This design was run with modified .lib files in place of the original ASAP7 PDK's. Gate delays, capacitances and power were changed (see the excerpt below), so these are not the results of the original ASAP7. The PDK's .lef, .gds and wire RC files are unchanged.

## config.mk

```make
export PLATFORM = asap7
export DESIGN_NAME = game_tick_timer
export DESIGN_NICKNAME = d
export VERILOG_FILES = /design/src/rtl/game_timer_pkg.sv /design/src/rtl/tick_prescaler.sv /design/src/rtl/game_tick_timer.sv
export SDC_FILE = /design/constraint.sdc
export NUM_CORES = 1
export LEC_CHECK = 0
export BUFFER_PORTS_ARGS = -buffer_cell BUFx2_ASAP7_75t_R
export CAP_MARGIN = 15
export CORE_ASPECT_RATIO = 0.6
export CORE_MARGIN = 1
export CORE_UTILIZATION = 55
export CORNER = WC
export DETAILED_ROUTE_END_ITERATION = 8
export PLACE_DENSITY = 0.85
export SYNTH_ARGS = -nofsm -noshare
export SYNTH_HDL_FRONTEND = slang
export SYNTH_HIERARCHICAL = 1
export SYNTH_MINIMUM_KEEP_SIZE = 0
export SYNTH_SLANG_ARGS = --single-unit
export WC_NLDM_LIB_FILES = /design/modified/asap7sc7p5t_AO_RVT_SS_nldm_211120.lib /design/modified/asap7sc7p5t_INVBUF_RVT_SS_nldm_220122.lib /design/modified/asap7sc7p5t_OA_RVT_SS_nldm_211120.lib /design/modified/asap7sc7p5t_SIMPLE_RVT_SS_nldm_211120.lib /design/modified/asap7sc7p5t_SEQ_RVT_SS_nldm_220123.lib
```

## constraint.sdc

```tcl
# times in ps, capacitances in fF
create_clock -name clock -period 1680 [get_ports clock]
set_input_delay 84 -clock clock [delete_from_list [all_inputs] [get_ports clock]]
set_output_delay 84 -clock clock [all_outputs]
set_load 2 [all_outputs]
```

## src/rtl/game_timer_pkg.sv

```systemverilog
// Shared types and helpers for the game tick timer and its prescaler.
// Holds the state encoding, the prescaler width calculation and a load-time BCD converter.
package game_timer_pkg;

    typedef enum logic [1:0] {
        S_IDLE  = 2'd0,
        S_RUN   = 2'd1,
        S_PAUSE = 2'd2,
        S_DONE  = 2'd3
    } state_e;

    // Bits needed to hold DIV-1; never narrower than one bit.
    function automatic int div_w(input int div);
        return (div > 2) ? $clog2(div) : 1;
    endfunction

    // Repeated subtraction keeps this a chain of comparators rather than a divider.
    function automatic logic [7:0] bin2bcd(input logic [31:0] v);
        logic [31:0] r;
        logic [3:0]  t;
        r = v;
        t = '0;
        for (int i = 0; i < 9; i++) begin
            if (r >= 32'd10) begin
                r = r - 32'd10;
                t = t + 4'd1;
            end
        end
        return {t, r[3:0]};
    endfunction

endpackage

```

## src/rtl/tick_prescaler.sv

```systemverilog
// Reloadable down-counter: zero is high for the cycle the count sits at 0.
// It reloads DIV-1 on load, or on the cycle it is enabled while at zero.
module tick_prescaler
    import game_timer_pkg::*;
#(
    parameter int DIV = 10
) (
    input  logic clock,
    input  logic resetn,
    input  logic load,
    input  logic en,
    output logic zero
);

    localparam int W = div_w(DIV);
    localparam logic [W-1:0] RELOAD = W'(DIV - 1);

    logic [W-1:0] cnt_q, cnt_d;

    assign zero = (cnt_q == '0);

    always_comb begin
        cnt_d = cnt_q;
        if (load)
            cnt_d = RELOAD;
        else if (en)
            cnt_d = zero ? RELOAD : cnt_q - W'(1);
    end

    always_ff @(posedge clock or negedge resetn) begin
        if (!resetn) cnt_q <= RELOAD;
        else         cnt_q <= cnt_d;
    end

endmodule

```

## src/rtl/game_tick_timer.sv

```systemverilog
// Tick generator and up/down game timer with a registered BCD copy of the count.
// The prescaler only advances while running and not paused, so a pause shifts every later tick.
module game_tick_timer
    import game_timer_pkg::*;
#(
    parameter int CLK_HZ    = 50_000_000,
    parameter int TICK_HZ   = 1,
    parameter int CNT_W     = 7,
    parameter int MAX_COUNT = 99,
    parameter int WRAP      = 1
) (
    input  logic             clock,
    input  logic             resetn,
    input  logic             start,
    input  logic             pause,
    input  logic             clear,
    input  logic             mode_down,
    input  logic [CNT_W-1:0] load_val,
    output logic             tick,
    output logic [CNT_W-1:0] count,
    output logic [3:0]       bcd_tens,
    output logic [3:0]       bcd_ones,
    output logic             running,
    output logic             done
);

    localparam int DIV = CLK_HZ / TICK_HZ;
    localparam logic [CNT_W-1:0] MAXC = CNT_W'(MAX_COUNT);

    state_e           state_q, state_d;
    logic             mode_q, mode_d;
    logic [CNT_W-1:0] count_q, count_d, ld_val;
    logic [3:0]       tens_q, tens_d, ones_q, ones_d;
    logic             tick_q, tick_d, running_q, running_d, done_q, done_d;
    logic             active, launch, presc_en, presc_zero, tick_ev, finish;
    logic [7:0]       ld_bcd;

    assign active   = (state_q == S_RUN) || (state_q == S_PAUSE);
    assign launch   = !clear && start && ((state_q == S_IDLE) || (state_q == S_DONE));
    assign presc_en = active && !clear && !pause;
    assign tick_ev  = presc_en && presc_zero;
    assign ld_val   = (load_val > MAXC) ? MAXC : load_val;
    assign ld_bcd   = bin2bcd(32'(ld_val));
    // Final tick: down reaching 0, or non-wrapping up reaching MAX_COUNT.
    assign finish   = mode_q ? (count_q == CNT_W'(1))
                             : ((WRAP == 0) && (count_q == MAXC - CNT_W'(1)));

    tick_prescaler #(.DIV(DIV)) u_presc (
        .clock  (clock),
        .resetn (resetn),
        .load   (clear || launch),
        .en     (presc_en),
        .zero   (presc_zero)
    );

    always_ff @(posedge clock or negedge resetn) begin
        if (!resetn) state_q <= S_IDLE;
        else         state_q <= state_d;
    end

    always_comb begin
        state_d = state_q;
        if (clear) begin
            state_d = S_IDLE;
        end else begin
            case (state_q)
                S_IDLE, S_DONE:
                    if (start) state_d = (mode_down && ld_val == '0) ? S_DONE : S_RUN;
                S_RUN:
                    if (pause)                state_d = S_PAUSE;
                    else if (tick_ev && finish) state_d = S_DONE;
                S_PAUSE:
                    if (!pause) state_d = (tick_ev && finish) ? S_DONE : S_RUN;
                default: state_d = S_IDLE;
            endcase
        end
    end

    always_comb begin
        running_d = (state_d == S_RUN);
        done_d    = (state_d == S_DONE);
    end

    always_comb begin
        count_d = count_q;
        tens_d  = tens_q;
        ones_d  = ones_q;
        mode_d  = mode_q;
        tick_d  = tick_ev;
        if (clear) begin
            count_d = '0;
            tens_d  = '0;
            ones_d  = '0;
        end else if (launch) begin
            mode_d  = mode_down;
            count_d = mode_down ? ld_val : '0;
            tens_d  = mode_down ? ld_bcd[7:4] : 4'd0;
            ones_d  = mode_down ? ld_bcd[3:0] : 4'd0;
        end else if (tick_ev) begin
            if (mode_q) begin
                count_d = count_q - CNT_W'(1);
                ones_d  = (ones_q == 4'd0) ? 4'd9 : ones_q - 4'd1;
                tens_d  = (ones_q == 4'd0) ? tens_q - 4'd1 : tens_q;
            end else if (count_q == MAXC) begin
                count_d = '0;
                tens_d  = '0;
                ones_d  = '0;
            end else begin
                count_d = count_q + CNT_W'(1);
                ones_d  = (ones_q == 4'd9) ? 4'd0 : ones_q + 4'd1;
                tens_d  = (ones_q == 4'd9) ? tens_q + 4'd1 : tens_q;
            end
        end
    end

    always_ff @(posedge clock or negedge resetn) begin
        if (!resetn) begin
            count_q   <= '0;
            tens_q    <= '0;
            ones_q    <= '0;
            mode_q    <= 1'b0;
            tick_q    <= 1'b0;
            running_q <= 1'b0;
            done_q    <= 1'b0;
        end else begin
            count_q   <= count_d;
            tens_q    <= tens_d;
            ones_q    <= ones_d;
            mode_q    <= mode_d;
            tick_q    <= tick_d;
            running_q <= running_d;
            done_q    <= done_d;
        end
    end

    assign tick     = tick_q;
    assign count    = count_q;
    assign bcd_tens = tens_q;
    assign bcd_ones = ones_q;
    assign running  = running_q;
    assign done     = done_q;

endmodule

```

## asap7_excerpts/config.mk

```make
# Some lines of asap7/config.mk
# A value set with ?= is a default, which the design's own settings replace.
export DONT_USE_CELLS          = *x1p*_ASAP7* *xp*_ASAP7*
export DONT_USE_CELLS          += SDF* ICG*
export IO_PLACER_H             ?= M4
export IO_PLACER_V             ?= M5
export MIN_ROUTING_LAYER       ?= M2
export MIN_CLK_ROUTING_LAYER   ?= M4
export MAX_ROUTING_LAYER       ?= M7
```

## asap7_excerpts/tech.lef

```lef
# Some lines of asap7/lef/asap7_tech_1x_201209.lef
LAYER M1
  TYPE ROUTING ;
  DIRECTION VERTICAL ;
  PITCH 0.036 ;
  WIDTH 0.018 ;
END M1
LAYER M2
  TYPE ROUTING ;
  DIRECTION HORIZONTAL ;
  WIDTH 0.018 ;
  PITCH 0.045 0.036 ;
END M2
LAYER M3
  TYPE ROUTING ;
  DIRECTION VERTICAL ;
  PITCH 0.036 ;
  WIDTH 0.018 ;
END M3
LAYER M4
  TYPE ROUTING ;
  DIRECTION HORIZONTAL ;
  PITCH 0.048 ;
  WIDTH 0.024 ;
END M4
LAYER M5
  TYPE ROUTING ;
  DIRECTION VERTICAL ;
  PITCH 0.048 ;
  WIDTH 0.024 ;
END M5
LAYER M6
  TYPE ROUTING ;
  DIRECTION HORIZONTAL ;
  PITCH 0.064 ;
  WIDTH 0.032 ;
END M6
LAYER M7
  TYPE ROUTING ;
  DIRECTION VERTICAL ;
  PITCH 0.064 ;
  WIDTH 0.032 ;
  TYPE ROUTING ;
  DIRECTION VERTICAL ;
END M7
# Some lines of asap7/lef/asap7sc7p5t_28_R_1x_220121a.lef
SITE asap7sc7p5t
  CLASS CORE ;
  SIZE 0.054 BY 0.270 ;
END asap7sc7p5t
```

## asap7_excerpts/setRC.tcl

```tcl
# Some lines of asap7/setRC.tcl
# kohm/um and fF/um, for estimates until the routed wires are extracted.
set_layer_rc -layer M2 -resistance 4.62311E-02 -capacitance 1.84542E-01
set_layer_rc -layer M3 -resistance 3.63251E-02 -capacitance 1.53955E-01
set_layer_rc -layer M4 -resistance 2.03083E-02 -capacitance 1.89434E-01
set_layer_rc -layer M5 -resistance 1.93005E-02 -capacitance 1.71593E-01
set_layer_rc -layer M6 -resistance 1.18619E-02 -capacitance 1.76146E-01
set_layer_rc -layer M7 -resistance 1.25311E-02 -capacitance 1.47030E-01
set_wire_rc -signal -resistance 3.23151E-02 -capacitance 1.73323E-01
set_wire_rc -clock -resistance 5.13971E-02 -capacitance 1.44549E-01
```

## asap7_excerpts/modified/cells.lib

```liberty
/* modified .lib (not the original values) */
/* Excerpt of the modified library that the flow read. Cells: for some kinds of gate, the type with
   the most instances after synthesis of the first run. It also covers part of the worst setup path
   after synthesis of the first run. Delay tables are given for some arcs of that path, cut to the
   rows and columns near its slews and loads. Where several tables fit an arc's edges, the slowest
   sets its delay; tables that set no delay on this path are left out. The other tables are samples,
   cut to their first index points. Units and nominal conditions, the same in each file, are given
   once. Other cells, attributes and tables are omitted. */
/* /design/modified/asap7sc7p5t_AO_RVT_SS_nldm_211120.lib (modified) */
library (asap7sc7p5t_AO_RVT_SS_nldm_211120) {
  delay_model : table_lookup;
  capacitive_load_unit (1,ff);
  leakage_power_unit : "1pW";
  time_unit : "1ps";
  voltage_unit : "1V";
  nom_voltage : 0.63;
  lu_table_template (delay_template_7x7_x1) {
    variable_1 : input_net_transition;
    variable_2 : total_output_net_capacitance;
  }
  cell (AO21x1_ASAP7_75t_R) {
    area : 0.08748;
    leakage_power () {
      value : 1196.68;
    }
    pin (Y) {
      direction : output;
      function : "(A1 * A2) + (B)";
    }
    pin (A1) {
      direction : input;
      capacitance : 0.43733;
    }
    pin (A2) {
      direction : input;
      capacitance : 0.449014;
    }
    pin (B) {
      direction : input;
      capacitance : 0.44977;
    }
  }
  cell (AO32x1_ASAP7_75t_R) {
    area : 0.11664;
    pin (Y) {
      direction : output;
      function : "(A1 * A2 * A3) + (B1 * B2)";
      timing () {
        related_pin : "A3";
        timing_sense : positive_unate;
        timing_type : combinational;
        when : "(A1 * A2 * B1 * !B2)";
        cell_rise (delay_template_7x7_x1) {
          index_1 ("10, 20, 40");
          index_2 ("0.72, 1.44");
          values ( \
            "51.5367, 60.3426", \
            "54.7258, 63.5232", \
            "60.3811, 69.1937" \
          );
        }
      }
    }
    pin (A1) {
      direction : input;
      capacitance : 0.396931;
    }
    pin (A2) {
      direction : input;
      capacitance : 0.325426;
    }
    pin (A3) {
      direction : input;
      capacitance : 0.366481;
    }
    pin (B1) {
      direction : input;
      capacitance : 0.353083;
    }
    pin (B2) {
      direction : input;
      capacitance : 0.31713;
    }
  }
}
/* /design/modified/asap7sc7p5t_INVBUF_RVT_SS_nldm_220122.lib (modified) */
library (asap7sc7p5t_INVBUF_RVT_SS_nldm_211120) {
  lu_table_template (delay_template_7x7_x1) {
    variable_1 : input_net_transition;
    variable_2 : total_output_net_capacitance;
  }
  cell (BUFx2_ASAP7_75t_R) {
    area : 0.0729;
    leakage_power () {
      value : 1923.62;
    }
    pin (Y) {
      direction : output;
      function : "A";
    }
    pin (A) {
      direction : input;
      capacitance : 0.42546;
    }
  }
  cell (BUFx3_ASAP7_75t_R) {
    area : 0.08748;
    pin (Y) {
      direction : output;
      function : "A";
      timing () {
        related_pin : "A";
        timing_sense : positive_unate;
        timing_type : combinational;
        cell_rise (delay_template_7x7_x1) {
          index_1 ("10, 20, 40");
          index_2 ("1.44, 2.88, 5.76");
          values ( \
            "30.6341, 35.5582, 44.3406", \
            "35.5575, 40.449, 49.2192", \
            "44.3417, 49.2895, 58.0203" \
          );
        }
      }
    }
    pin (A) {
      direction : input;
      capacitance : 0.493674;
    }
  }
  cell (INVx1_ASAP7_75t_R) {
    area : 0.04374;
    leakage_power () {
      value : 643.514;
    }
    pin (Y) {
      direction : output;
      function : "!A";
      timing () {
        related_pin : "A";
        timing_sense : negative_unate;
        timing_type : combinational;
        cell_rise (delay_template_7x7_x1) {
          index_1 ("5, 10");
          index_2 ("0.72, 1.44, 2.88");
          values ( \
            "15.3015, 22.5199, 36.7732", \
            "18.0265, 25.2947, 39.5643" \
          );
        }
      }
    }
    pin (A) {
      direction : input;
      capacitance : 0.428287;
    }
  }
}
/* /design/modified/asap7sc7p5t_OA_RVT_SS_nldm_211120.lib (modified) */
library (asap7sc7p5t_OA_RVT_SS_nldm_211120) {
  lu_table_template (delay_template_7x7_x1) {
    variable_1 : input_net_transition;
    variable_2 : total_output_net_capacitance;
  }
  power_lut_template (power_template_7x7_x1) {
    variable_1 : input_transition_time;
    variable_2 : total_output_net_capacitance;
  }
  cell (OA21x2_ASAP7_75t_R) {
    area : 0.10206;
    leakage_power () {
      value : 1522.36;
    }
    pin (Y) {
      direction : output;
      function : "(A1 * B) + (A2 * B)";
      timing () {
        related_pin : "A1";
        timing_sense : positive_unate;
        timing_type : combinational;
        cell_rise (delay_template_7x7_x1) {
          index_1 ("5, 10, 20");
          index_2 ("1.44, 2.88");
          values ( \
            "48.0137, 57.2392", \
            "50.4482, 59.6864", \
            "55.9373, 65.1315" \
          );
        }
      }
      internal_power () {
        related_pin : "B";
        when : "(!A1 * A2)";
        rise_power (power_template_7x7_x1) {
          index_1 ("5, 10, 20");
          index_2 ("1.44, 2.88");
          values ( \
            "0.100487, 0.104902", \
            "0.0990814, 0.10334", \
            "0.0967068, 0.100563" \
          );
        }
      }
    }
    pin (A1) {
      direction : input;
      capacitance : 0.446314;
    }
    pin (A2) {
      direction : input;
      capacitance : 0.472344;
    }
    pin (B) {
      direction : input;
      capacitance : 0.462499;
    }
  }
}
/* /design/modified/asap7sc7p5t_SIMPLE_RVT_SS_nldm_211120.lib (modified) */
library (asap7sc7p5t_SIMPLE_RVT_SS_nldm_211120) {
  lu_table_template (delay_template_7x7_x1) {
    variable_1 : input_net_transition;
    variable_2 : total_output_net_capacitance;
  }
  power_lut_template (power_template_7x7_x1) {
    variable_1 : input_transition_time;
    variable_2 : total_output_net_capacitance;
  }
  cell (AND2x2_ASAP7_75t_R) {
    area : 0.08748;
    pin (Y) {
      direction : output;
      function : "(A * B)";
      timing () {
        related_pin : "A";
        timing_sense : positive_unate;
        timing_type : combinational;
        cell_rise (delay_template_7x7_x1) {
          index_1 ("40, 80, 160");
          index_2 ("1.44, 2.88");
          values ( \
            "71.5213, 82.254", \
            "85.9745, 97.1923", \
            "106.471, 118.201" \
          );
        }
      }
    }
    pin (A) {
      direction : input;
      capacitance : 0.451971;
    }
    pin (B) {
      direction : input;
      capacitance : 0.495292;
    }
  }
  cell (AND3x1_ASAP7_75t_R) {
    area : 0.08748;
    leakage_power () {
      value : 829.29;
    }
    pin (Y) {
      direction : output;
      function : "(A * B * C)";
      internal_power () {
        related_pin : "C";
        rise_power (power_template_7x7_x1) {
          index_1 ("5, 10");
          index_2 ("0.72, 1.44");
          values ( \
            "0.075117, 0.0779084", \
            "0.0733244, 0.0760537" \
          );
        }
      }
    }
    pin (A) {
      direction : input;
      capacitance : 0.554155;
    }
    pin (B) {
      direction : input;
      capacitance : 0.516244;
    }
    pin (C) {
      direction : input;
      capacitance : 0.515446;
    }
  }
  cell (AND4x1_ASAP7_75t_R) {
    area : 0.10206;
    pin (Y) {
      direction : output;
      function : "(A * B * C * D)";
      timing () {
        related_pin : "C";
        timing_sense : positive_unate;
        timing_type : combinational;
        cell_rise (delay_template_7x7_x1) {
          index_1 ("20, 40, 80");
          index_2 ("0.72, 1.44, 2.88");
          values ( \
            "88.2117, 100.734, 121.817", \
            "95.7239, 108.173, 129.172", \
            "108.635, 121.43, 142.994" \
          );
        }
      }
    }
    pin (A) {
      direction : input;
      capacitance : 0.558592;
    }
    pin (B) {
      direction : input;
      capacitance : 0.51605;
    }
    pin (C) {
      direction : input;
      capacitance : 0.512382;
    }
    pin (D) {
      direction : input;
      capacitance : 0.531746;
    }
  }
  cell (AND4x2_ASAP7_75t_R) {
    area : 0.11664;
    pin (Y) {
      direction : output;
      function : "(A * B * C * D)";
      timing () {
        related_pin : "B";
        timing_sense : positive_unate;
        timing_type : combinational;
        cell_rise (delay_template_7x7_x1) {
          index_1 ("80, 160");
          index_2 ("2.88, 5.76");
          values ( \
            "144.065, 167.351", \
            "172.816, 196.595" \
          );
        }
      }
    }
    pin (A) {
      direction : input;
      capacitance : 0.557437;
    }
    pin (B) {
      direction : input;
      capacitance : 0.515246;
    }
    pin (C) {
      direction : input;
      capacitance : 0.511581;
    }
    pin (D) {
      direction : input;
      capacitance : 0.529431;
    }
  }
  cell (MAJx2_ASAP7_75t_R) {
    area : 0.13122;
    leakage_power () {
      value : 1883.45;
    }
    pin (Y) {
      direction : output;
      function : "(A * B) + (A * C) + (B * C)";
      timing () {
        related_pin : "A";
        timing_sense : positive_unate;
        timing_type : combinational;
        cell_rise (delay_template_7x7_x1) {
          index_1 ("5, 10");
          index_2 ("1.44, 2.88, 5.76");
          values ( \
            "35.8323, 42.4874, 54.0122", \
            "37.556, 44.1926, 55.7314" \
          );
        }
      }
    }
    pin (A) {
      direction : input;
      capacitance : 0.46138;
    }
    pin (B) {
      direction : input;
      capacitance : 0.868371;
    }
    pin (C) {
      direction : input;
      capacitance : 0.732575;
    }
  }
  cell (NAND2x1_ASAP7_75t_R) {
    area : 0.08748;
    leakage_power () {
      value : 601.741;
    }
    pin (Y) {
      direction : output;
      function : "(!A) + (!B)";
      timing () {
        related_pin : "A";
        timing_sense : negative_unate;
        timing_type : combinational;
        cell_rise (delay_template_7x7_x1) {
          index_1 ("5, 10");
          index_2 ("0.72, 1.44, 2.88");
          values ( \
            "21.5876, 28.4327, 41.8345", \
            "23.9588, 30.8627, 44.3201" \
          );
        }
      }
    }
    pin (A) {
      direction : input;
      capacitance : 0.82316;
    }
    pin (B) {
      direction : input;
      capacitance : 0.822755;
    }
  }
  cell (NOR2x1_ASAP7_75t_R) {
    area : 0.08748;
    leakage_power () {
      value : 1257.85;
    }
    pin (Y) {
      direction : output;
      function : "(!A * !B)";
      timing () {
        related_pin : "A";
        timing_sense : negative_unate;
        timing_type : combinational;
        cell_rise (delay_template_7x7_x1) {
          index_1 ("5, 10");
          index_2 ("0.72, 1.44, 2.88");
          values ( \
            "16.3153, 21.7559, 32.5184", \
            "18.2249, 23.7058, 34.5125" \
          );
        }
      }
    }
    pin (A) {
      direction : input;
      capacitance : 0.68635;
    }
    pin (B) {
      direction : input;
      capacitance : 0.697627;
    }
  }
  cell (OR3x1_ASAP7_75t_R) {
    area : 0.08748;
    leakage_power () {
      value : 817.183;
    }
    pin (Y) {
      direction : output;
      function : "(A) + (B) + (C)";
      timing () {
        related_pin : "A";
        timing_sense : positive_unate;
        timing_type : combinational;
        cell_rise (delay_template_7x7_x1) {
          index_1 ("5, 10");
          index_2 ("0.72, 1.44");
          values ( \
            "21.3684, 26.7817", \
            "23.3056, 28.7456" \
          );
        }
      }
    }
    pin (A) {
      direction : input;
      capacitance : 0.417376;
    }
    pin (B) {
      direction : input;
      capacitance : 0.388286;
    }
    pin (C) {
      direction : input;
      capacitance : 0.388682;
    }
  }
  cell (TIEHIx1_ASAP7_75t_R) {
    area : 0.04374;
    leakage_power () {
      value : 0.801249;
    }
    pin (H) {
      direction : output;
      function : "1";
    }
  }
  cell (XNOR2x2_ASAP7_75t_R) {
    area : 0.16038;
    leakage_power () {
      value : 2295.97;
    }
    pin (Y) {
      direction : output;
      function : "(A * B) + (!A * !B)";
      timing () {
        related_pin : "A";
        timing_sense : positive_unate;
        timing_type : combinational;
        when : "B";
        cell_rise (delay_template_7x7_x1) {
          index_1 ("5, 10, 20");
          index_2 ("1.44, 2.88");
          values ( \
            "41.2492, 48.8617", \
            "42.961, 50.5763", \
            "46.335, 53.9363" \
          );
        }
      }
    }
    pin (A) {
      direction : input;
      capacitance : 0.793928;
    }
    pin (B) {
      direction : input;
      capacitance : 0.755736;
    }
  }
}
/* /design/modified/asap7sc7p5t_SEQ_RVT_SS_nldm_220123.lib (modified) */
library (asap7sc7p5t_SEQ_RVT_SS_nldm_220123) {
  lu_table_template (delay_template_7x7) {
    variable_1 : input_net_transition;
    variable_2 : total_output_net_capacitance;
  }
  power_lut_template (passive_power_template_7x1) {
    variable_1 : input_transition_time;
  }
  cell (DFFASRHQNx1_ASAP7_75t_R) {
    area : 0.37908;
    leakage_power () {
      value : 3724.08;
    }
    pin (QN) {
      direction : output;
      function : "IQN";
      timing () {
        related_pin : "CLK";
        timing_sense : non_unate;
        timing_type : rising_edge;
        cell_rise (delay_template_7x7) {
          index_1 ("5, 10, 20");
          index_2 ("1.44, 2.88, 5.76");
          values ( \
            "159.565, 185.317, 227.937", \
            "163.111, 188.855, 231.475", \
            "170.228, 195.976, 238.595" \
          );
        }
      }
    }
    pin (CLK) {
      direction : input;
      capacitance : 0.373225;
      internal_power () {
        when : "(!D * !RESETN * !SETN * !QN)";
        rise_power (passive_power_template_7x1) {
          index_1 ("5, 10");
          values ( \
            "0.188919, 0.187519" \
          );
        }
      }
    }
    pin (D) {
      direction : input;
      capacitance : 0.453917;
    }
    pin (RESETN) {
      direction : input;
      capacitance : 0.605461;
    }
    pin (SETN) {
      direction : input;
      capacitance : 0.882713;
    }
    ff (IQN,IQNN) {
      clear : "!SETN";
      clocked_on : "CLK";
      next_state : "!D";
      preset : "!RESETN";
    }
  }
}
```

# results with the modified .lib
* Word-level counts from Yosys, hierarchy flattened
Cells that the tools add are included.
** Word-level totals
- Output and inout bits :: 18
- Register bits :: 47
- Logic and storage cells :: 128
- Bits of input ports :: 13
** Operators by class
- Mux-type cells :: 53
- Eq/ne operators :: 9
- Order comparisons :: 10
- Add/subtract/negate cells :: 24
- Reductions and logical operators :: 22
- Bitwise operators :: 1
** Operator list (number)
- $ge A32 B4 Y1 const B :: 8
- $mux W32 :: 8
- $sub A32 B4 Y32 const B :: 7
- $mux W4 :: 25
- $mux W26 :: 3
- $mux W7 :: 7
- $add A4 B1 Y4 const B :: 10
- $logic_not A26 Y1 :: 1
- $sub A26 B1 Y26 const B :: 1
- $mux W2 :: 7
- $sub A4 B1 Y4 const B :: 2
- $sub A7 B4 Y8 const B :: 1
- $add A7 B1 Y7 const B :: 1
- $eq A7 B1 Y1 const B :: 1
- $eq A7 B7 Y1 const B :: 1
- $ge A7 B4 Y1 const B :: 1
- $gt A7 B7 Y1 const B :: 1
- $logic_and A1 B1 Y1 :: 7
- $logic_not A7 Y1 :: 1
- $sub A7 B1 Y7 const B :: 1
- $eq A2 B2 Y1 const B :: 3
- $pmux W2 S3 :: 1
- $reduce_bool A5 Y1 :: 1
- $eq A2 B1 Y1 const B :: 2
- 14 further kinds :: 18

* Logic depth before layout (Yosys ltp)
Gate-level depths: netlist of the first run.
- Word-level depth :: 23
- Depth in mapped cells :: 10
- Mapped depth without buffers :: 9

* By module
The synthesis of the first run kept the hierarchy.
** By module, submodules not included
- game_tick_timer :: seq. area each 7.961 sq um, cells each 295, area each 34.015 sq um, instances 1
- tick_prescaler :: seq. area each 9.856 sq um, cells each 154, area each 22.905 sq um, instances 1

* Worst setup path after synthesis of the first run
No wires, ideal clock.
- Path type :: register to register
- Start :: register u_presc.cnt_q[10]
- End :: register done_q, in the netlist done
- Period minus slack after synthesis :: 1053.2 ps
- Setup time :: 69.3 ps
- Path slack :: 626.8 ps
- Path buffers :: 1
- Arrival time :: 983.8 ps
- Cell stages (with the launch flop) :: 10
- Data required time :: 1610.7 ps
- Cells stage by stage :: DFFASRHQNx1 -> AND4x2 -> AND4x2 -> AND2x2 -> AND4x1 -> AND3x1 -> AO21x1 -> AO32x1 -> BUFx3 -> AND2x4
** On the way
- Longest elaborated chain between the ends :: 8
- Elaborated cells on any way between the ends :: 10
- Classes of those cells :: eq/ne (1); mux (6); reduce/logical (3)
** Ends and longest elaborated chain
- start, declared :: line tick_prescaler.sv:18 : logic [W-1:0] cnt_q, cnt_d;
- start signal, assigned :: line tick_prescaler.sv:32 : else cnt_q <= cnt_d;
- $logic_not A26 Y1 (*) :: line tick_prescaler.sv:20 : assign zero = (cnt_q == '0);
- net presc_zero :: line game_tick_timer.sv:35 : logic active, launch, presc_en, presc_zero, tick_ev, finish;
- $logic_and A1 B1 Y1 (*) :: line game_tick_timer.sv:41 : assign tick_ev = presc_en && presc_zero;
- $logic_and A1 B1 Y1 (*) :: line game_tick_timer.sv:71, game_tick_timer.sv:73
- $mux W2, on equally long branches :: line game_tick_timer.sv:73, game_tick_timer.sv:71
- $mux W2, on equally long branches :: line game_tick_timer.sv:73, game_tick_timer.sv:70
- $pmux W2 S3 (*) :: line game_tick_timer.sv:66 : case (state_q)
- $mux W2 (*) :: line game_tick_timer.sv:63 : if (clear) begin
- net state_d[1] :: line game_tick_timer.sv:30 : state_e state_q, state_d;
- $eq A2 B2 Y1 (*) :: line game_tick_timer.sv:81 : done_d = (state_d == S_DONE);
- net done_d :: line game_tick_timer.sv:34 : logic tick_q, tick_d, running_q, running_d, done_q, done_d;
- end signal, assigned :: line game_tick_timer.sv:132 : done_q <= done_d;
- end, declared :: line game_tick_timer.sv:34
Mark *: on every way through the listed nets, which the timed path passes. The rest lies on a longest branch.
A chain may end at the register's enable or synchronous reset.

* Final worst setup path of the first run
- Start :: register u_presc.cnt_q[0]
- End :: register done_q, in the netlist done
** On the way
- Longest elaborated chain between the ends :: 8
- Elaborated cells on any way between the ends :: 10
- Classes of those cells :: eq/ne (1); mux (6); reduce/logical (3)
** Ends and longest elaborated chain (line)
- $logic_not A26 Y1 (*) :: tick_prescaler.sv:20
- net presc_zero :: game_tick_timer.sv:35
- $logic_and A1 B1 Y1 (*) :: game_tick_timer.sv:41
- $logic_and A1 B1 Y1 (*) :: game_tick_timer.sv:71, game_tick_timer.sv:73
- $mux W2, on equally long branches :: game_tick_timer.sv:71, game_tick_timer.sv:73
- $mux W2, on equally long branches :: game_tick_timer.sv:70, game_tick_timer.sv:73
- $pmux W2 S3 (*) :: game_tick_timer.sv:66
- $mux W2 (*) :: game_tick_timer.sv:63
- $eq A2 B2 Y1 (*) :: game_tick_timer.sv:81
- net done_d :: game_tick_timer.sv:34
Marked as above.

* Cells and area after synthesis of the first run, for the excerpt's cell types
** Cells by type
- DFFASRHQNx1 :: number 47, total area 17.817 sq um
- INVx1 :: number 44, total area 1.925 sq um
- AND3x1 :: number 36, total area 3.149 sq um
- NAND2x1 :: number 30, total area 2.624 sq um
- AO21x1 :: number 29, total area 2.537 sq um
- OA21x2 :: number 27, total area 2.756 sq um
- BUFx2 :: number 24, total area 1.750 sq um
- AND4x1 :: number 17, total area 1.735 sq um
- OR3x1 :: number 17, total area 1.487 sq um
- AND2x2 :: number 16, total area 1.400 sq um
- XNOR2x2 :: number 14, total area 2.245 sq um
- AO32x1 :: number 10, total area 1.166 sq um
- NOR2x1 :: number 10, total area 0.875 sq um
- AND4x2 :: number 6, total area 0.700 sq um
- BUFx3 :: number 6, total area 0.525 sq um
- MAJx2 :: number 2, total area 0.262 sq um
- TIEHIx1 :: number 2, total area 0.087 sq um
- types not in the excerpt (24) :: number 112, total area 13.880 sq um
- all cells :: number 449, total area 56.920 sq um

* Worst setup path after synthesis of the first run, arc by arc
No wires, ideal clock.
** Launch
- Path type :: register to register
- Launch clock arrival :: 0.0 ps
** Arc by arc
- DFFASRHQNx1 :: arc CLK to QN, transitions rise to rise, slew at the input 0.0 ps, output load 3.71 fF, cell delay 194.1 ps
- AND4x2 :: arc B to Y, transitions rise to rise, slew at the input 140.1 ps, output load 3.02 fF, cell delay 166.8 ps
- AND4x2 :: arc C to Y, transitions rise to rise, slew at the input 77.6 ps, output load 5.21 fF, cell delay 159.2 ps
- AND2x2 :: arc A to Y, transitions rise to rise, slew at the input 103.8 ps, output load 0.94 fF, cell delay 88.1 ps
- AND4x1 :: arc C to Y, transitions rise to rise, slew at the input 34.0 ps, output load 1.05 fF, cell delay 99.1 ps
- AND3x1 :: arc A to Y, transitions rise to rise, slew at the input 53.7 ps, output load 0.45 fF, cell delay 82.8 ps
- AO21x1 :: arc A2 to Y, transitions rise to rise, slew at the input 34.2 ps, output load 0.37 fF, cell delay 45.6 ps
- AO32x1 :: arc A3 to Y, transitions rise to rise, slew at the input 21.0 ps, output load 0.49 fF, cell delay 52.2 ps
- BUFx3 :: arc A to Y, transitions rise to rise, slew at the input 28.1 ps, output load 2.28 fF, cell delay 42.0 ps
- AND2x4 :: arc B to Y, transitions rise to rise, slew at the input 23.4 ps, output load 0.45 fF, cell delay 53.8 ps
** End of the path
- Arrival time :: 983.8 ps
- Data required time :: 1610.7 ps
- Path slack :: 626.8 ps

# results with the modified .lib
==> impl_metrics.csv, run 1 <==
group,metric,value,unit
worst_setup_path,cpPeakStageDelay,214,ps
place,dp.cells,549,
worst_setup_path,end_kind,"flop",
detailed_routing,wl,1.22,mm
worst_setup_path,cp_max_fo,11,
detailed_routing,ant_nets,0,
grt,grtUsagem3,17.1,%
die,rows,28,
logic_synthesis,synth_cell_type_count,41,
detailed_routing,dr_wl_m4,227,um
timing,finalHoldViolCount,0,
timing,post-route-period-util,76.7,%
timing,finalSetupTns,0,ps
die,die_w,15.1,um
grt,busiest_layer,"M2",
place,dpl.hpwl,933,um
clock_tree,clkTransAtPathRegs,47,ps
grt,grt_use_m2,25.8,%
timing,maxSlewViolCount,0,
outcome,outcome,"complete, no violations",
cells_and_area,diodes,0,
logic_synthesis,syn_area,56.9,um2
worst_hold_path,hold_class,"in2async",
clock_tree,ctsResizeCount,0,
worst_setup_path,crit_top_cell,"AND4x1",
detailed_routing,via_per_inst,8.01,
logic_synthesis,synthXorXnorAreaFrac,6.22,%
timing,period_minus_slack,1289,ps
clock_tree,cts_setup_buffers,0,
clock_tree,cts_buffer_depth,2,
logic_synthesis,synth_comb_area_leader,"simple AND/OR/NAND/NOR gates",
clock_tree,clock_latency,111,ps
detailed_routing,via_count,4475,
logic_synthesis,ys_seq_area_share,31.3,%
die,die-area,150,um2
logic_synthesis,synth_fa_ha_area_share,0.461,%
timing,setup_viol,0,
logic_synthesis,ys_warn_count,33,
die,initial_core_util,57.6,%
place,routabilityCongestion,0.604,
logic_synthesis,synthSimpleGateAreaFrac,28.0,%
timing,slew_headroom,21.5,%
detailed_routing,drc,0,
logic_synthesis,avgSynthCellArea,0.127,um2
timing,rsz0062_at_grt,"false",
cells_and_area,final_cells,559,
detailed_routing,wl_m2,434,um
detailed_routing,drt_pass1_iterations,4,
logic_synthesis,ys_dominant_reg_cell,"DFFASRHQNx1",
die,ios,31,
power_and_ir_drop,peakVddDrop,0.000449,V
cells_and_area,nFillCells,544,
logic_synthesis,synth_compound_gate_area_share,24.8,%
clock_tree,cts_buffers,5,
logic_synthesis,synthCells,449,
power_and_ir_drop,power_density,1190,nW/um2
power_and_ir_drop,total_power,0.0000726,W
cells_and_area,fin_nets,515,
die,die-height,9.88,um
timing,fin_skew,9.11,ps
worst_setup_path,path_cells,"AND4x1 > AND5x1 > AND2x2 > AND4x1 > AND3x1 > AO21x1 > AO32x1 > AND2x4",
cells_and_area,syn2layout_area_growth,7.28,%
cells_and_area,final_cell_area,61.1,um2
grt,overflow,0,
logic_synthesis,synth_seq_cells,47,
run,drv_cap,0,
logic_synthesis,synthArstFlopShare,100,%
grt,grt_pass1_vias,3963,
grt,grt_pass1_wl,1.95,mm
grt,grt_max_degree,31,
clock_tree,cts.sinks,47,
detailed_routing,routedWlPerCell,2.18,um
place,placed_cell_area,60.1,um2
cells_and_area,drive_above_1_share,28.8,%
worst_setup_path,cp-start-kind,"flop",
timing,worstMarginPinSlew,251,ps
worst_setup_path,critPathArrivalTime,1353,ps
power_and_ir_drop,p_leak,478,nW
worst_setup_path,crit_required,1744,ps
grt,gr-usage-all-layers,9.98,%
place,portBuffers,30,
die,fp.coreArea,98.8,um2
grt,grt.m4_usage,4.20,%
detailed_routing,drt_iter0_markers,177,
clock_tree,h-tree-depth,2,
timing,timing.fmax,776,MHz
clock_tree,cts_root_buffer,"BUFx4",
worst_setup_path,slowest_stage,"DFFASRHQNx1",
worst_setup_path,crit_type,"reg2reg",
detailed_routing,wl_m3,532,um
clock_tree,cts_tree,"built",
## synthesized netlist by cell type, types with 4 or more instances
cell          n  area (um2)
NAND2x1      30        2.62
XNOR2x2      14        2.25
AND4x1       17        1.74
BUFx2        24        1.75
AO221x1       5       0.729
OA211x2       8       0.933
OAI21x1      19        2.22
AND2x2       16        1.40
OR2x2         8       0.700
INVx1        44        1.92
AO21x1       29        2.54
BUFx6f        4       0.583
AOI21x1      21        2.45
NOR2x1       10       0.875
AND5x1        6       0.700
AND4x2        6       0.700
OR4x1         6       0.612
XOR2x2        7        1.12
OA21x2       27        2.76
OR3x1        17        1.49
AO32x1       10        1.17
BUFx3         6       0.525
AND3x1       36        3.15
DFFASRHQNx1  47        17.8
## through the flow
stage	utilization (%)	hold slack [ps]	setup WS [ps]
floorplan	-	2.17	627
global placement	60.8	74.2	447
detailed placement	60.8	74.7	411
CTS	61.8	4.69	405
global route	61.8	4.72	358
finish	61.8	7.15	391
## kinds of logic (layout without fill, tap and decap cells)
logic type | Yosys count | after routing
AO/OA/AOI/OAI | 128 | 128
XOR/XNOR | 22 | 22
AND/OR/NAND/NOR | 165 | 165
buffers and inverters | 83 | 92
other | 2 | 47
adder cells (fa/ha/maj) | 2 | 2
flip-flops | 47 | 47
## cell type report
cell class | instances | area, um2 | area share, %
repair buffers | 36 | 2.70 | 4.42
tie cells | 47 | 2.06 | 3.37
flip-flops and latches | 47 | 17.8 | 29.2
multi-input cells | 317 | 33.9 | 55.5
well taps | 56 | 1.63 | 2.67
clock buffers | 8 | 0.816 | 1.34
inverters | 48 | 2.17 | 3.56
## worst paths after layout
kind / from / endpoint / slack, ps / cells past startpoint
worst max-delay path: u_presc/cnt_q[0] / done / 391 / 8
worst min-delay path: resetn / bcd_ones[1] / 7 / 3
worst max register to register: u_presc/cnt_q[0] / done / 391 / 8
worst min register to register: u_presc/cnt_q[25] / u_presc/cnt_q[25] / 189 / 1
max in group asynchronous: resetn / u_presc/cnt_q[15] / 1513 / 3
min in group clock: pause / state_q[0] / 38 / 3
## critical path, delay by kind of cell (launching register included)
| family | cells | cell delay, ps |
|---|---|---|
| and+or+nand+nor | 6 | 894 |
| AOI/OAI and AO/OA | 2 | 136 |
| DFF | 1 | 214 |
## sequential cells by signal (all words and copies together), names as in the netlist
| name | flops |
|---|---|
| tick | 1 |
| bcd_ones | 4 |
| u_presc/cnt_q | 26 |
| running | 1 |
| done | 1 |
| bcd_tens | 4 |
| state_q | 2 |
| mode_q | 1 |
| count | 7 |
## power breakdown
part	internal [W]	total, W	switching, W
Sequential	0.0000205	0.0000245	0.00000390
Combinational	0.0000173	0.0000361	0.0000184
Clock	0.00000462	0.0000120	0.00000736
Total	0.0000424	0.0000726	0.0000297
## cell usage in the layout, fill, tap and decap left out, types with 2 or more instances in the layout
| cell | Yosys | layout |
|---|---|---|
| DFFASRHQNx1 | 47 | 47 |
| TIEHIx1 | 2 | 47 |
| INVx1 | 44 | 44 |
| AND3x1 | 36 | 36 |
| BUFx2 | 24 | 32 |
| NAND2x1 | 30 | 30 |
| AO21x1 | 29 | 29 |
| OA21x2 | 27 | 27 |
| AOI21x1 | 21 | 21 |
| OAI21x1 | 19 | 19 |
| OR3x1 | 17 | 17 |
| AND4x1 | 17 | 17 |
| AND2x2 | 16 | 16 |
| XNOR2x2 | 14 | 14 |
| NOR2x1 | 10 | 10 |
| AO32x1 | 10 | 10 |
| OR2x2 | 8 | 8 |
| OA211x2 | 8 | 8 |
| XOR2x2 | 7 | 7 |
| OR4x1 | 6 | 6 |
| AND5x1 | 6 | 6 |
| AND4x2 | 6 | 6 |
| AO221x1 | 5 | 5 |
| BUFx4 | 0 | 5 |
| BUFx3 | 6 | 5 |
| INVx2 | 3 | 3 |
| OR5x1 | 3 | 3 |
| AND2x4 | 3 | 3 |
| NAND3x1 | 3 | 3 |
| OA22x2 | 3 | 3 |
| AOI22x1 | 2 | 2 |
| NOR3x1 | 2 | 2 |
| MAJx2 | 2 | 2 |
| AO22x1 | 2 | 2 |
| BUFx4f | 1 | 2 |
## what timing repair did
item                                    CTS  global route
hold endpoints to repair                 17             0
endpoints found under the setup margin    0             0
hold buffers                              2             0
## per-layer routing
metal / vias up / part of all wire (%)
M7: - / 0
M6: 0 / 0
M5: 0 / 1.9
M4: 34 / 19
M3: 428 / 44
M2: 2369 / 36
M1: 1644 / -
Note: power is estimated with default switching activity, not from simulation.
==> run 2: changes to the inputs <==
==> constraint.sdc (replaced) <==
# times in ps, capacitances in fF
create_clock -name clock -period 1250 [get_ports clock]
set_input_delay 62.5 -clock clock [delete_from_list [all_inputs] [get_ports clock]]
set_output_delay 62.5 -clock clock [all_outputs]
set_load 2 [all_outputs]
# results with the modified .lib
==> run 2 against run 1 <==
- design area rose by 0.64%
- final cell count increased by 0.89%
- register-to-register slack worse by 270 ps
- power rose by 35%
- largest cell class unchanged
==> impl_metrics.csv, run 2 (synthesized netlist as in run 1, its figures left out) <==
group,metric,value,unit
cells_and_area,final_cell_mix,"DFFASRHQNx1, TIEHIx1, INVx1, AND3x1, BUFx2",
grt,grt_max_degree,35,
clock_tree,cts_root_buffer,"BUFx4",
grt,gr-usage-all-layers,9.83,%
timing,timing.fmax,883,MHz
timing,finalHoldViolCount,0,
detailed_routing,wl_m3,505,um
cells_and_area,fin_nets,520,
die,die-area,150,um2
timing,worstMarginPinSlew,264,ps
cells_and_area,seq_area,17.8,um2
power_and_ir_drop,power_density,1590,nW/um2
grt,grt_pass1_wl,1.91,mm
run,drv_cap,0,
detailed_routing,drc,0,
power_and_ir_drop,power.internal,0.0000566,W
worst_setup_path,crit_type,"reg2reg",
power_and_ir_drop,peakVddDrop,0.000672,V
die,rows,28,
clock_tree,clkTransAtPathRegs,51,ps
cells_and_area,top_register,"u_presc/cnt_q",
detailed_routing,via_count,4593,
detailed_routing,dr_wl_m4,206,um
cells_and_area,multi_input_area,33.9,um2
power_and_ir_drop,combPwrFrac,49.5,%
timing,setup_viol,0,
die,initial_core_util,57.6,%
place,portBuffers,30,
worst_setup_path,critPathArrivalTime,1198,ps
detailed_routing,drt_pass1_iterations,4,
detailed_routing,routedWlPerCell,2.16,um
worst_setup_path,r2r-start,"u_presc/cnt_q[11]",
place,dp.cells,553,
power_and_ir_drop,total_power,0.0000977,W
worst_setup_path,cp-endpoint,"done",
cells_and_area,final_cells,564,
worst_setup_path,worstSetupStartpoint,"u_presc/cnt_q[11]",
cells_and_area,final_cell_area,61.5,um2
worst_setup_path,cp-start-kind,"flop",
grt,overflow,0,
die,die_w,15.1,um
grt,grt_pass1_vias,3796,
place,dp_slack,138,ps
power_and_ir_drop,p_clk_share,16.8,%
die,die-height,9.88,um
clock_tree,cts_tree,"built",
detailed_routing,wl_m2,484,um
timing,rsz0062_at_grt,"false",
power_and_ir_drop,p_leak,489,nW
timing,period_minus_slack,1133,ps
die,ios,31,
worst_setup_path,cp_max_fo,7,
worst_hold_path,hold_class,"in2async",
cells_and_area,drive_above_1_share,29.5,%
clock_tree,cts.sinks,47,
timing,slew_headroom,17.6,%
timing,setup_ws,117,ps
detailed_routing,wl,1.22,mm
outcome,outcome,"complete, no violations",
cells_and_area,largest_register_ffs,26,
clock_tree,ctsResizeCount,0,
place,routabilityCongestion,0.613,
detailed_routing,via_per_inst,8.14,
detailed_routing,ant_nets,0,
cells_and_area,diodes,0,
power_and_ir_drop,switching_share,41.6,%
worst_setup_path,crit_required,1315,ps
place,dpl.hpwl,925,um
power_and_ir_drop,p_switching,0.0000406,W
worst_setup_path,reg2regPathDepth,8,
timing,finalSetupTns,0,ps
clock_tree,cts_setup_buffers,0,
power_and_ir_drop,power_frac_seq,33.7,%
clock_tree,cts_buffer_depth,2,
timing,fin_skew,7.66,ps
die,fp.coreArea,98.8,um2
place,placed_cell_area,60.4,um2
worst_setup_path,reg2reg_slack,117,ps
timing,maxSlewViolCount,0,
timing,post-route-period-util,90.6,%
cells_and_area,nFillCells,540,
clock_tree,clock_latency,111,ps
worst_setup_path,end_kind,"flop",
clock_tree,ctsHoldBuffers,3,
cells_and_area,syn2layout_area_growth,7.97,%
detailed_routing,drt_iter0_markers,126,
worst_setup_path,r2r-end,"done",
clock_tree,h-tree-depth,2,
clock_tree,cts_buffers,5,
run 2: changes by cell type in the layout (fill, tap and decap cells not counted), sizes merged:
cell / previous run / this run
BUF: 44 / 47
INV: 48 / 50
run 2: worst min path at each step:
| stage | cells past startpoint | endpoint |
|---|---|---|
| finish | 4 | u_presc/cnt_q[16] |
| CTS | 4 | u_presc/cnt_q[10] |
| detailed placement | 1 | u_presc/cnt_q[7] |
| global placement | 1 | u_presc/cnt_q[7] |
| floorplan | 0 | u_presc/cnt_q[0] |
| global route | 4 | u_presc/cnt_q[10] |
run 2: layout make-up:
cell class / instances / share of cell area, %
clock inverters: 2 / 0.261
inverters: 48 / 3.53
multi-input cells: 317 / 55.1
flip-flops and latches: 47 / 29.0
tie cells: 47 / 3.35
clock buffers: 6 / 1.02
repair buffers: 41 / 5.08
well taps: 56 / 2.66
run 2: metrics by stage:
step | hold slack, ps | util (%)
3_5_place_dp | 47.6 | 61.2
2_1_floorplan | -19.3 | -
5_1_grt | 3.53 | 62.2
6_report | 3.56 | 62.2
4_1_cts | 3.99 | 62.2
3_3_place_gp | 47.4 | 61.2
run 2: layer usage:
metal,track usage [%],part of all wire [%],up-vias
M7,0,0,-
M6,0,0.082,0
M5,1.74,1.6,3
M4,3.04,17,28
M3,15.6,41,428
M2,28.0,40,2479
M1,-,-,1655
run 2: critical path: stages, from the launching register on:
cell and delay, ps:
DFFASRHQNx1 241, AND4x2 176, AND4x2 170, AND2x2 96, AND4x1 105, AND3x1 86, AO21x1 50, AO32x1 82
AND2x4 80
run 2: power by group through the flow:
| stage | clock network [W] | logic (W) | registers, W |
|---|---|---|---|
| global route | 0.0000174 | 0.0000506 | 0.0000332 |
| CTS | 0.0000163 | 0.0000479 | 0.0000328 |
| finish | 0.0000164 | 0.0000483 | 0.0000329 |
| global placement | 0 | 0.0000471 | 0.0000334 |
| detailed placement | 0 | 0.0000475 | 0.0000336 |
| floorplan | 0 | 0.0000429 | 0.0000306 |
